File: src/rtl/alu_share_arbiter_pkg.sv
// Shared types and constants for the ALU share arbiter: opcodes, FSM states,
// result width and the operand sign-extension helper.
package alu_pkg;

  localparam int RES_W = 8;

  localparam logic [2:0] OP_ADD  = 3'b000;
  localparam logic [2:0] OP_SUB  = 3'b001;
  localparam logic [2:0] OP_INC  = 3'b010;
  localparam logic [2:0] OP_DEC  = 3'b011;
  localparam logic [2:0] OP_LNOT = 3'b100;
  localparam logic [2:0] OP_NOT  = 3'b101;
  localparam logic [2:0] OP_OR   = 3'b110;
  localparam logic [2:0] OP_AND  = 3'b111;

  typedef enum logic [1:0] {
    IDLE = 2'd0,
    EXEC = 2'd1,
    RESP = 2'd2
  } arb_state_t;

  function automatic logic [RES_W-1:0] sext4(input logic [3:0] v);
    return {{(RES_W-4){v[3]}}, v};
  endfunction

endpackage

File: src/rtl/alu_share_arbiter_if.sv
// Request/response bundle between the requesters, the response consumer and
// the arbiter. The master side drives requests and rsp_ready.
interface alu_share_arbiter_if #(
  parameter int N_REQ = 4
);
  localparam int ID_W = $clog2(N_REQ);

  logic [N_REQ-1:0]   req_valid;
  logic [N_REQ-1:0]   req_ready;
  logic [4*N_REQ-1:0] req_a;
  logic [4*N_REQ-1:0] req_b;
  logic [3*N_REQ-1:0] req_op;
  logic               rsp_valid;
  logic               rsp_ready;
  logic [ID_W-1:0]    rsp_id;
  logic [7:0]         rsp_result;
  logic               busy;

  modport master (
    output req_valid, req_a, req_b, req_op, rsp_ready,
    input  req_ready, rsp_valid, rsp_id, rsp_result, busy
  );

  modport slave (
    input  req_valid, req_a, req_b, req_op, rsp_ready,
    output req_ready, rsp_valid, rsp_id, rsp_result, busy
  );
endinterface

File: src/rtl/alu_4bit.sv
// 4-bit signed ALU with 8-bit sign-extended result; output is forced to zero
// while enable is low so nothing undefined leaks downstream.
module alu_4bit
  import alu_pkg::*;
(
  input  logic [3:0]       a,
  input  logic [3:0]       b,
  input  logic [2:0]       opcode,
  input  logic             enable,
  output logic [RES_W-1:0] result
);

  // Opcode decode on sign-extended operands
  always_comb begin
    result = '0;
    if (enable) begin
      case (opcode)
        OP_ADD:  result = sext4(a) + sext4(b);
        OP_SUB:  result = sext4(a) - sext4(b);
        OP_INC:  result = sext4(a) + 8'd1;
        OP_DEC:  result = sext4(a) - 8'd1;
        OP_LNOT: result = (a == 4'd0) ? 8'h01 : 8'h00;
        OP_NOT:  result = ~sext4(a);
        OP_OR:   result = sext4(a) | sext4(b);
        OP_AND:  result = sext4(a) & sext4(b);
        default: result = '0;
      endcase
    end else begin
      result = '0;
    end
  end

endmodule

File: src/rtl/alu_share_arbiter_rr_pick.sv
// Combinational round-robin selector: first valid request at or after
// last_grant+1 (mod N_REQ) wins; zero grant when nothing is requesting.
module rr_pick #(
  parameter  int N_REQ = 4,
  localparam int ID_W  = $clog2(N_REQ)
) (
  input  logic [N_REQ-1:0] req,
  input  logic [ID_W-1:0]  last_grant,
  output logic [N_REQ-1:0] grant,
  output logic [ID_W-1:0]  idx
);

  logic            hit_s;
  logic [ID_W-1:0] cand_s;

  // Rotating priority scan; the first hit locks the result
  always_comb begin
    grant  = '0;
    idx    = '0;
    hit_s  = 1'b0;
    cand_s = '0;
    for (int i = 1; i <= N_REQ; i++) begin
      cand_s = ID_W'((int'(last_grant) + i) % N_REQ);
      if (!hit_s && req[cand_s]) begin
        hit_s         = 1'b1;
        idx           = cand_s;
        grant[cand_s] = 1'b1;
      end else begin
        hit_s = hit_s;
      end
    end
  end

endmodule

File: src/rtl/alu_share_arbiter.sv
// Shares one alu_4bit among N_REQ requesters: IDLE grants round-robin, EXEC
// computes, RESP holds the tagged result. ALU_ARB_STATS_EN adds grant counters.
module alu_share_arbiter
  import alu_pkg::*;
#(
  parameter int N_REQ = 4
) (
  input  logic              clk,
  input  logic              rst_n,
`ifdef ALU_ARB_STATS_EN
  input  logic              stats_clr,
  output logic [8*N_REQ-1:0] grant_cnt,
`endif
  alu_share_arbiter_if.slave bus
);

  localparam int ID_W = $clog2(N_REQ);

  arb_state_t       state_r;
  arb_state_t       state_s;
  logic [ID_W-1:0]  last_grant_r;
  logic [3:0]       op_a_r;
  logic [3:0]       op_b_r;
  logic [2:0]       op_code_r;
  logic             rsp_valid_r;
  logic [ID_W-1:0]  rsp_id_r;
  logic [RES_W-1:0] rsp_result_r;

  logic [N_REQ-1:0] pick_grant_s;
  logic [ID_W-1:0]  pick_idx_s;
  logic [N_REQ-1:0] req_ready_s;
  logic             accept_s;
  logic             rsp_fire_s;
  logic             alu_en_s;
  logic [RES_W-1:0] alu_result_s;
  logic [3:0]       sel_a_s;
  logic [3:0]       sel_b_s;
  logic [2:0]       sel_op_s;

  rr_pick #(.N_REQ(N_REQ)) u_pick (
    .req        (bus.req_valid),
    .last_grant (last_grant_r),
    .grant      (pick_grant_s),
    .idx        (pick_idx_s)
  );

  alu_4bit u_alu (
    .a      (op_a_r),
    .b      (op_b_r),
    .opcode (op_code_r),
    .enable (alu_en_s),
    .result (alu_result_s)
  );

  // Operand mux for the picked requester (grant is one-hot or zero)
  always_comb begin
    sel_a_s  = '0;
    sel_b_s  = '0;
    sel_op_s = '0;
    for (int i = 0; i < N_REQ; i++) begin
      sel_a_s  = sel_a_s  | (bus.req_a[4*i +: 4]  & {4{pick_grant_s[i]}});
      sel_b_s  = sel_b_s  | (bus.req_b[4*i +: 4]  & {4{pick_grant_s[i]}});
      sel_op_s = sel_op_s | (bus.req_op[3*i +: 3] & {3{pick_grant_s[i]}});
    end
  end

  // Next-state, accept strobe and ALU enable
  always_comb begin
    state_s     = state_r;
    req_ready_s = '0;
    accept_s    = 1'b0;
    rsp_fire_s  = 1'b0;
    alu_en_s    = 1'b0;
    case (state_r)
      IDLE: begin
        if (|pick_grant_s) begin
          req_ready_s = pick_grant_s;
          accept_s    = 1'b1;
          state_s     = EXEC;
        end else begin
          state_s = IDLE;
        end
      end
      EXEC: begin
        alu_en_s = 1'b1;
        state_s  = RESP;
      end
      RESP: begin
        if (bus.rsp_ready) begin
          rsp_fire_s = 1'b1;
          state_s    = IDLE;
        end else begin
          state_s = RESP;
        end
      end
      default: state_s = IDLE;
    endcase
  end

  // State register and latched operation; last_grant doubles as the owner id
  always_ff @(posedge clk or negedge rst_n) begin
    if (!rst_n) begin
      state_r      <= IDLE;
      last_grant_r <= ID_W'(N_REQ - 1);
      op_a_r       <= '0;
      op_b_r       <= '0;
      op_code_r    <= '0;
    end else begin
      state_r <= state_s;
      if (accept_s) begin
        last_grant_r <= pick_idx_s;
        op_a_r       <= sel_a_s;
        op_b_r       <= sel_b_s;
        op_code_r    <= sel_op_s;
      end
    end
  end

  // Response registers: loaded in EXEC, held until the consumer takes them
  always_ff @(posedge clk or negedge rst_n) begin
    if (!rst_n) begin
      rsp_valid_r  <= 1'b0;
      rsp_id_r     <= '0;
      rsp_result_r <= '0;
    end else if (state_r == EXEC) begin
      rsp_valid_r  <= 1'b1;
      rsp_id_r     <= last_grant_r;
      rsp_result_r <= alu_result_s;
    end else if (rsp_fire_s) begin
      rsp_valid_r <= 1'b0;
    end
  end

  assign bus.req_ready  = req_ready_s;
  assign bus.rsp_valid  = rsp_valid_r;
  assign bus.rsp_id     = rsp_id_r;
  assign bus.rsp_result = rsp_result_r;
  assign bus.busy       = (state_r != IDLE);

`ifdef ALU_ARB_STATS_EN
  logic [8*N_REQ-1:0] grant_cnt_r;

  // Saturating per-requester accept counters; clear has priority
  always_ff @(posedge clk or negedge rst_n) begin
    if (!rst_n) begin
      grant_cnt_r <= '0;
    end else if (stats_clr) begin
      grant_cnt_r <= '0;
    end else begin
      for (int i = 0; i < N_REQ; i++) begin
        if (accept_s && pick_grant_s[i] && (grant_cnt_r[8*i +: 8] != 8'hFF)) begin
          grant_cnt_r[8*i +: 8] <= grant_cnt_r[8*i +: 8] + 8'd1;
        end
      end
    end
  end

  assign grant_cnt = grant_cnt_r;
`endif

endmodule

File: src/flat_wrapper.sv
// flat-port wrapper written by rule: the top's interface ports become plain ports
module alu_share_arbiter_flat import alu_pkg::*;
#(
  parameter int N_REQ = 4
)
  (clk, rst_n, bus_req_valid, bus_req_a, bus_req_b, bus_req_op, bus_rsp_ready, bus_req_ready, bus_rsp_valid, bus_rsp_id, bus_rsp_result, bus_busy);
  alu_share_arbiter_if #(.N_REQ(N_REQ)) bus_i ();
  input  logic clk;
  input  logic rst_n;
  input wire logic [$bits(bus_i.req_valid)-1:0] bus_req_valid;
  input wire logic [$bits(bus_i.req_a)-1:0] bus_req_a;
  input wire logic [$bits(bus_i.req_b)-1:0] bus_req_b;
  input wire logic [$bits(bus_i.req_op)-1:0] bus_req_op;
  input wire logic [$bits(bus_i.rsp_ready)-1:0] bus_rsp_ready;
  output wire logic [$bits(bus_i.req_ready)-1:0] bus_req_ready;
  output wire logic [$bits(bus_i.rsp_valid)-1:0] bus_rsp_valid;
  output wire logic [$bits(bus_i.rsp_id)-1:0] bus_rsp_id;
  output wire logic [$bits(bus_i.rsp_result)-1:0] bus_rsp_result;
  output wire logic [$bits(bus_i.busy)-1:0] bus_busy;
  assign bus_i.req_valid = bus_req_valid;
  assign bus_i.req_a = bus_req_a;
  assign bus_i.req_b = bus_req_b;
  assign bus_i.req_op = bus_req_op;
  assign bus_i.rsp_ready = bus_rsp_ready;
  assign bus_req_ready = bus_i.req_ready;
  assign bus_rsp_valid = bus_i.rsp_valid;
  assign bus_rsp_id = bus_i.rsp_id;
  assign bus_rsp_result = bus_i.rsp_result;
  assign bus_busy = bus_i.busy;
  alu_share_arbiter #(.N_REQ(N_REQ)) u_core (.clk(clk), .rst_n(rst_n), .bus(bus_i));
endmodule
File: config.mk
export PLATFORM = asap7
export DESIGN_NAME = alu_share_arbiter_flat
export DESIGN_NICKNAME = d
export VERILOG_FILES = /design/src/rtl/alu_share_arbiter_pkg.sv /design/src/rtl/alu_share_arbiter_if.sv /design/src/rtl/alu_4bit.sv /design/src/rtl/alu_share_arbiter_rr_pick.sv /design/src/rtl/alu_share_arbiter.sv /design/src/flat_wrapper.sv
export SDC_FILE = /design/constraint.sdc
export NUM_CORES = 1
export LEC_CHECK = 0
export ABC_AREA = 1
export BUFFER_PORTS_ARGS = -buffer_cell BUFx2_ASAP7_75t_R
export CAP_MARGIN = 30
export CELL_PAD_IN_SITES_DETAIL_PLACEMENT = 1
export CELL_PAD_IN_SITES_GLOBAL_PLACEMENT = 2
export CORE_MARGIN = 1.5
export CORE_UTILIZATION = 34
export CORNER = BC
export DETAILED_ROUTE_END_ITERATION = 10
export PLACE_DENSITY_LB_ADDON = 0.3
export SYNTH_ARGS = -nofsm -noshare
export SYNTH_HDL_FRONTEND = slang
export SYNTH_SLANG_ARGS = --single-unit
File: constraint.sdc
# times in ps, capacitances in fF
create_clock -name clk -period 416 [get_ports clk]
set_input_delay 104 -clock clk [delete_from_list [all_inputs] [get_ports clk]]
set_output_delay 104 -clock clk [all_outputs]
set_load 2 [all_outputs]
==> Word-level counts from Yosys, hierarchy flattened <==
Cells that the tools add are included.
{ "word_totals": {"reg_bits": 26, "inputBits": 51, "wordCells": 118, "out_inout_bits": 16} }
{ "op_classes": {"eq_ne": 9, "n_reduce_logical": 16, "n_mux": 42, "bitwise": 27, "magnitude_cmp": 8, "addsub": 8} }
{ "op_table": {"columns": ["cell", "count"], "rows": [
  ["one-hot mux 8 bit (8 select lines)", 1],
  ["OR 4 bit", 9],
  ["bitwise AND 4 bit", 8],
  ["2-to-1 mux 4 bit", 6],
  ["2-to-1 mux 1 bit", 20],
  ["bitwise AND 3 bit", 4],
  ["equality test 3 bit (second input constant)", 4],
  ["less-than comparator 2 x 3 -> 1 bit (second input constant)", 4],
  ["2-to-1 mux 2 bit", 5],
  ["OR 3 bit", 3],
  ["bitwise AND 8 bit", 1],
  ["binary-select mux 1 bit (select 2 bit)", 4],
  ["demux 1 bit (select 2 bit)", 4],
  [">= comparator 2 x 1 -> 1 bit (second input constant)", 4],
  ["2-to-1 mux 8 bit", 1],
  ["inverter 8 bit", 1],
  ["OR 8 bit", 1],
  ["logical AND 1 bit", 7],
  ["equality test 3 x 2 -> 1 bit (second input constant)", 2],
  ["one-hot mux 2 bit (3 select lines)", 1],
  ["adder 4 x 2 -> 5 bit (second input constant)", 1],
  ["adder 4 x 4 -> 5 bit", 1],
  ["subtractor 4 x 2 -> 5 bit (second input constant)", 1],
  ["subtractor 4 x 4 -> 5 bit", 1],
  ["11 further kinds", 16]
]} }

==> Longest topological paths before layout <==
Gate-level depths: netlist of the first run.
{ "logic_depth": {"depth_word": 17, "depth_mapped": 15} }

==> Modules after synthesis <==
From an unflattened synthesis of the first run, not the netlist that was laid out.
{ "unflattened": {"cells_unflattened": 373, "hier_area_um2": 43.405} }
{ "modules_own_cells": {"columns": ["mod", "area_per_inst_um2", "seq_area_each_um2", "cells_each", "n_inst"], "rows": [
  ["alu_share_arbiter", 25.048, 9.856, 202, 1],
  ["alu_4bit", 9.390, 0.000, 91, 1],
  ["rr_pick", 8.967, 0.000, 80, 1]
]} }

==> Worst setup path before layout of the first run <==
No wires, ideal clock.
{ "synth_path": {"path_type": "input to output", "startpoint": "input port bus_req_valid[0]", "endpoint": "output port bus_req_ready[3]", "setup_slack_ps": 53.9, "arrival_ps": 258.1, "t_required_ps": 312.0, "stages": 9, "path_buffers": 1, "path_cell_list": "INVx1 NOR3x1 NOR2x1 NAND2x2 NOR2x2 NAND3x1 OAI21x1 BUFx2 AND2x2"} }
{ "synth_via": {"elab_chain_len": 15} }
{ "synth_rtl": {"columns": ["item", "line", "text"], "rows": [
  ["start, declared", "flat_wrapper.sv:10", "input wire logic [$bits(bus_i.req_valid)-1:0] bus_req_valid;"],
  ["binary-select mux 1 bit (select 2 bit)", "alu_share_arbiter_rr_pick.sv:24", "if (!hit_s && req[cand_s]) begin"],
  ["2-to-1 mux 1 bit (implied by the code)", "alu_share_arbiter_rr_pick.sv:24", null],
  ["2-to-1 mux 1 bit", "alu_share_arbiter_rr_pick.sv:24", null],
  ["zero test 1 bit", "alu_share_arbiter_rr_pick.sv:24", null],
  ["logical AND 1 bit", "alu_share_arbiter_rr_pick.sv:24", null],
  ["2-to-1 mux 1 bit", "alu_share_arbiter_rr_pick.sv:24", null],
  ["zero test 1 bit", "alu_share_arbiter_rr_pick.sv:24", null],
  ["logical AND 1 bit", "alu_share_arbiter_rr_pick.sv:24", null],
  ["2-to-1 mux 1 bit", "alu_share_arbiter_rr_pick.sv:24", null],
  ["zero test 1 bit", "alu_share_arbiter_rr_pick.sv:24", null],
  ["logical AND 1 bit", "alu_share_arbiter_rr_pick.sv:24", null],
  ["2-to-1 mux 4 bit *", "alu_share_arbiter_rr_pick.sv:24", null],
  ["OR reduction 4 bit", "alu_share_arbiter.sv:76", "if (|pick_grant_s) begin"],
  ["2-to-1 mux 4 bit *", "alu_share_arbiter.sv:76", null],
  ["2-to-1 mux 4 bit *", "alu_share_arbiter.sv:74", "case (state_r)"],
  ["end, declared", "flat_wrapper.sv:15", "output wire logic [$bits(bus_i.req_ready)-1:0] bus_req_ready;"]
]} }
Every way passes the cells marked *; elsewhere a longest branch is shown, timed or not. The select of a mux whose other input is x is not followed.

==> Worst setup path in the final report of the first run <==
{ "layout_path": {"startpoint": "register u_core.last_grant_r[1]", "endpoint": "output port bus_req_ready[0]"} }
{ "layout_via": {"elab_chain_len": 16} }
{ "layout_rtl": {"columns": ["item", "line", "text"], "rows": [
  ["start, declared", "alu_share_arbiter.sv:21", "logic [ID_W-1:0] last_grant_r;"],
  ["start signal, assigned", "alu_share_arbiter.sv:104", "last_grant_r <= ID_W'(N_REQ - 1);"],
  ["start signal, assigned", "alu_share_arbiter.sv:111", "last_grant_r <= pick_idx_s;"],
  ["parallel branches: the longest is 12 deep, another holds less-than comparator 2 x 3 -> 1 bit", null, null],
  ["2-to-1 mux 4 bit *", "alu_share_arbiter_rr_pick.sv:24", null],
  ["OR reduction 4 bit", "alu_share_arbiter.sv:76", null],
  ["2-to-1 mux 4 bit *", "alu_share_arbiter.sv:76", null],
  ["2-to-1 mux 4 bit *", "alu_share_arbiter.sv:74", null]
]} }
Mark *: on every way between the ends. The select of a mux whose other input is x is not followed.

==> flow_metrics.py, run 1 <==
metrics = {
    "route": {
        "vias": 2695,
        "dr.first_iter.drc_count": 40,
        "m2_length_um": 335,
        "routedWlPerCell_um": 1.77,
        "ant_nets": 0,
        "totalWireLength_um": 773,
        "viasPerCell": 6.18,
        "route.detailed.drc": 0,
        "dr.pass1.iters": 2,
        "highest_layer": "M5",
        "m4WireLength_um": 61,
        "wl_m3_um": 337,
    },
    "layout": {
        "layout-drive-gt1-share": 0.287,
        "area_growth_pct": 20.6,
        "diodes": 0,
        "layout_commonest_cell": "BUFx2",
        "final_cell_mix": "BUFx2 (69), INVx1 (44), OAI21x1 (34), NAND2x1 (28), NOR2x1 (26)",
        "nNetsFinal": 415,
        "final_util": 0.416,
        "fillers": 691,
    },
    "die": {
        "fp.dieArea_sq_um": 172,
        "core-area_sq_um": 101,
        "die_h_um": 13.1,
        "rows": 37,
        "start_util": 0.345,
        "io_pins": 67,
        "die_w_um": 13.1,
    },
    "logic_synthesis": {
        "yosys-top-cells-area": "DFFASRHQNx1 (25%), OAI21x1 (11%), AO22x1 (8.3%), NAND2x1 (7.0%), NOR2x1 (6.5%)",
        "synthArstFlopShare": 1.00,
        "syn-mean-instance-area_sq_um": 0.123,
        "synth_top_cell_area_share": 0.251,
        "ys_ff_latch": 23,
        "syn_inst": 283,
        "synthFlopType": "DFFASRHQNx1",
        "ys.warnings.count": 1,
        "netlist_area_sq_um": 34.8,
        "yosysTopAreaCell": "DFFASRHQNx1",
        "yosysSeqAreaShare": 0.251,
        "ys_types": 34,
    },
    "grt": {
        "grt_max_degree": 25,
        "overflow": 0,
        "track_usage": 0.0545,
        "grt_pass1_wl_um": 1270,
        "grt_pass1_vias": 2597,
    },
    "critical_path": {
        "critical_path.startpoint_type": "register",
        "crit_path_end_kind": "output pin",
        "path_common_cell": "NOR2x1",
        "critical_path_class": "register to output pin",
        "crit_path_max_incr_delay_ps": 70,
        "cp_slowest_cell": "DFFASRHQNx1",
        "cp.arrival_ps": 289,
        "crit_chain": "NAND2x1 -> NOR2x1 -> NOR2x1 -> NAND2x2 -> NOR2x2 -> NAND3x1 -> INVx1 -> NOR2x1 -> NOR2x1 -> BUFx2",
        "cp_top_family": "simple AND/OR/NAND/NOR gates",
        "critical_path.max_fanout": 10,
        "path_buf_inv": 2,
        "required_ps": 312,
    },
    "cts": {
        "cts_tree": "done",
        "clock-sinks": 23,
        "cts_resized": 0,
        "clkTransAtPathRegs_ps": 30,
        "ctsHoldBuffers": 0,
        "clockBufferDepth": 2,
        "clock_latency_ps": 37,
        "numCtsBuffers": 3,
        "clock-root-buffer": "BUFx2",
        "htreeDepth": 1,
        "postCtsSetupRepairBufs": 0,
    },
    "timing": {
        "worst_slew_pin_slew_ps": 82.5,
        "layout_min_cycle_time_ps": 393,
        "finalSetupViolCount": 0,
        "slew_viol_final": 0,
        "fin_skew_ps": 3.56,
        "max_slew_margin": 0.742,
        "tns_ps": 0,
        "hold_viol_final": 0,
        "max_freq_ghz": 2.55,
        "min_period_over_period": 0.944,
        "rsz0062_at_grt": "no",
    },
    "place": {
        "place_congestion": 0.522,
        "place.port_buffers": 66,
        "dp_hpwl_um": 647,
    },
    "job": {
        "max_cap_violations": 0,
    },
    "run_status": {
        "status": "finished clean",
    },
    "worst_hold_path": {
        "hold_path_class": "register to register",
    },
}
-- path summary, 6_finish.rpt --
kind                                        start                     end  slack, ps  cells after the start
max                        u_core.last_grant_r[1]        bus_req_ready[0]         23                     10
min                              u_core.op_b_r[2]        u_core.op_b_r[2]         39                      1
max reg2reg                u_core.last_grant_r[1]        u_core.op_a_r[3]         81                     12
min reg2reg                      u_core.op_b_r[2]        u_core.op_b_r[2]         39                      1
max in group asynchronous                   rst_n  u_core.last_grant_r[0]        302                      1
min in group asynchronous                   rst_n        u_core.op_a_r[2]         72                      1
-- stage by stage --
stage	cells	hold slack [ps]	worst slack, ps	cell area, sq um
global placement	429	38.5	36.4	41.1
global route	436	39.7	7.61	41.9
CTS	433	39.2	9.41	41.5
floorplan	305	36.8	53.9	35.7
detailed placement	429	38.6	32.9	41.1
finish	436	38.8	23.3	41.9
-- sequential cells by signal, summed over array words and instances, names as in the netlist --
register and count:
u_core.bus.rsp_result 5, u_core.bus.rsp_id 2, u_core.state_r 2, u_core.op_code_r 3, u_core.bus.rsp_valid 1, u_core.op_b_r 4, u_core.last_grant_r 2, u_core.op_a_r 4
-- cell families (layout without fill, tap and decap cells) --
logic type,count (synthesis),in the layout,share of synthesized area
other,1,23,0.00126
xor gates and xnor gates,7,7,0.0327
DFF,23,23,0.251
and+or+nand+nor,93,93,0.276
buffers and inverters,64,121,0.113
AOI/OAI and AO/OA,93,93,0.317
adders and majority gates,2,2,0.00965
-- final cells by class --
type | instances | area, sq um | area share
repair buffers | 73 | 5.60 | 0.134
multi-input cells | 195 | 22.1 | 0.526
flip-flops and latches | 23 | 8.72 | 0.208
clock buffers | 4 | 0.452 | 0.0108
well taps | 74 | 2.16 | 0.0515
inverters | 44 | 1.92 | 0.0459
tie cells | 23 | 1.01 | 0.0240
-- cells in the mapped netlist (6+ instances only) --
| cell | count |
|---|---|
| DFFASRHQNx1 | 23 |
| AO21x1 | 11 |
| AO22x1 | 22 |
| AOI21x1 | 12 |
| AND2x2 | 6 |
| NAND3x1 | 12 |
| NAND2x1 | 28 |
| XOR2x2 | 6 |
| BUFx2 | 14 |
| AND3x1 | 7 |
| INVx1 | 44 |
| NOR2x1 | 26 |
| OAI21x1 | 34 |
-- metal layers --
layer | vias to the layer above | global-route usage
M1 | 1078 | -
M2 | 1471 | 0.128
M3 | 112 | 0.0978
M4 | 34 | 0.0205
M5 | 0 | 0.0217
M6 | 0 | 0
M7 | - | 0
Power of run 1 is left out: the tool's default activity adds up to more than one toggle a clock period on the data nets, which glitch-free logic cannot reach.
==> run 2: changes to the inputs <==
- BUFFER_PORTS_ARGS: -buffer_cell BUFx2_ASAP7_75t_R -> -buffer_cell BUFx4_ASAP7_75t_R
- MAX_ROUTING_LAYER: default -> M5
==> run 2 against run 1 <==
Against the previous run: worst hold slack lost 0.27 ps; maximum frequency fell by 1.0%; first-iteration DRC count is 110% higher.
==> flow_metrics.py, run 2 (synthesized netlist as in run 1, its figures left out) <==
metrics = {
    "critical_path": {
        "crit_path_end_kind": "output pin",
        "worstReg2RegStart": "u_core.last_grant_r[1]",
        "critical_path.startpoint_type": "register",
        "crit_path_max_incr_delay_ps": 70,
        "path_buf_inv": 2,
        "critical_path_class": "register to output pin",
        "path_common_cell": "NOR2x1",
        "cp_slowest_cell": "DFFASRHQNx1",
        "crit_chain": "NAND2x1 -> NOR2x1 -> NOR2x1 -> NAND2x2 -> NOR2x2 -> NAND3x1 -> INVx1 -> NOR2x1 -> NOR2x1 -> BUFx4",
        "r2r_slack_ps": 87,
        "cp_top_family": "simple AND/OR/NAND/NOR gates",
        "required_ps": 312,
        "r2r_end": "u_core.op_a_r[3]",
        "r2r_cells": 13,
        "cp.arrival_ps": 293,
        "critical_path.max_fanout": 10,
    },
    "cts": {
        "htreeDepth": 1,
        "cts_tree": "done",
        "clock-sinks": 23,
        "clock_latency_ps": 36,
        "ctsHoldBuffers": 0,
        "clockBufferDepth": 2,
        "numCtsBuffers": 3,
        "clock-root-buffer": "BUFx2",
        "clkTransAtPathRegs_ps": 28,
    },
    "grt": {
        "track_usage": 0.0713,
        "grt_pass1_wl_um": 1270,
        "grt_pass1_vias": 2617,
        "grt_max_degree": 24,
        "overflow": 0,
    },
    "route": {
        "totalWireLength_um": 778,
        "dr.first_iter.drc_count": 85,
        "routedWlPerCell_um": 1.77,
        "route.detailed.drc": 0,
        "dr.pass1.iters": 4,
        "ant_nets": 0,
        "viasPerCell": 6.05,
        "vias": 2664,
    },
    "worst_hold_path": {
        "min_path_cells": 1,
        "hold_path_class": "register to register",
        "hold_end": "u_core.op_b_r[2]",
        "min_from": "u_core.op_b_r[2]",
    },
    "place": {
        "place_congestion": 0.564,
        "dp_hpwl_um": 670,
        "place.port_buffers": 66,
    },
    "timing": {
        "min_period_over_period": 0.954,
        "rsz0062_at_grt": "no",
        "worst_slew_pin_slew_ps": 82.1,
        "layout_min_cycle_time_ps": 397,
        "hold_viol_final": 0,
        "slew_viol_final": 0,
        "fin_skew_ps": 3.27,
        "finalSetupViolCount": 0,
        "tns_ps": 0,
        "max_freq_ghz": 2.52,
        "whs_ps": 38.5,
        "max_slew_margin": 0.743,
    },
    "run_status": {
        "status": "finished clean",
    },
    "die": {
        "io_pins": 67,
        "start_util": 0.345,
        "core-area_sq_um": 101,
        "die_h_um": 13.1,
        "die_w_um": 13.1,
        "fp.dieArea_sq_um": 172,
        "rows": 37,
    },
    "layout": {
        "area_growth_pct": 26.5,
        "diodes": 0,
        "largest_reg_flops": 5,
        "layout-drive-gt1-share": 0.295,
        "fillers": 691,
        "regArea_sq_um": 8.72,
        "final_cell_mix": "BUFx4 (66), INVx1 (44), OAI21x1 (34), NAND2x1 (28), NOR2x1 (26)",
        "multi_input_area_sq_um": 22.1,
        "nNetsFinal": 419,
        "layout_commonest_cell": "BUFx4",
    },
    "job": {
        "max_cap_violations": 0,
    },
}
[run 2: cell types whose count changed in the layout (fill, tap and decap cells not counted), sizes merged]
cell	change
BUF	+4
[run 2: timing repair]
| action | in CTS | in global routing |
|---|---|---|
| endpoints found under the hold margin | 0 | 0 |
| setup buffers | 0 | 3 |
| endpoints found under the setup margin | 0 | 3 |
| gates resized for setup | 0 | 0 |
[run 2: worst register-to-register path, stage delays in order, from the launching register on]
cell,delay [ps]
DFFASRHQNx1,70
NAND2x1,33
NOR2x1,19
NOR2x1,15
NAND2x2,13
NOR2x2,27
AOI21x1,15
OAI21x1,13
BUFx3,21
NOR2x1,13
AOI21x1,22
BUFx3,29
OAI21x1,18
OAI21x1,8
[run 2: worst max path at each step]
stage	start	endpoint	slack, ps	cells after the start
finish	u_core.last_grant_r[1]	bus_req_ready[0]	19	10
global route	u_core.last_grant_r[1]	bus_req_ready[2]	7	10
CTS	u_core.last_grant_r[0]	bus_req_ready[0]	8	10
detailed placement	bus_req_valid[0]	bus_req_ready[0]	26	11
global placement	bus_req_valid[0]	bus_req_ready[0]	31	11
floorplan	bus_req_valid[0]	bus_req_ready[3]	54	9
[run 2: layout make-up]
type | instances | share of cell area
tie cells | 23 | 0.0229
clock buffers | 4 | 0.00663
multi-input cells | 195 | 0.502
well taps | 74 | 0.0491
repair buffers | 77 | 0.178
flip-flops and latches | 23 | 0.198
inverters | 44 | 0.0438
[run 2: routing by layer]
| metal | wire, um | vias up | share of wire | global-route usage |
|---|---|---|---|---|
| M2 | 343 | 1433 | 0.44 | 0.135 |
| M3 | 327 | 112 | 0.42 | 0.0918 |
| M6 | 0 | 0 | 0 | - |
| M1 | - | 1086 | - | - |
| M7 | 0 | - | 0 | - |
| M5 | 43 | 0 | 0.055 | 0.0222 |
| M4 | 64 | 33 | 0.082 | 0.0216 |
[run 2: stage by stage]
| stage | util | instance area [sq um] | worst slack (ps) | std cells |
|---|---|---|---|---|
| floorplan | - | 35.7 | 53.9 | 305 |
| global placement | 0.430 | 43.4 | 30.5 | 433 |
| detailed placement | 0.430 | 43.4 | 25.9 | 433 |
| CTS | 0.433 | 43.7 | 7.61 | 437 |
| global route | 0.436 | 44.0 | 6.98 | 440 |
| finish | 0.436 | 44.0 | 19.3 | 440 |
Power of run 2 is left out for the same reason.
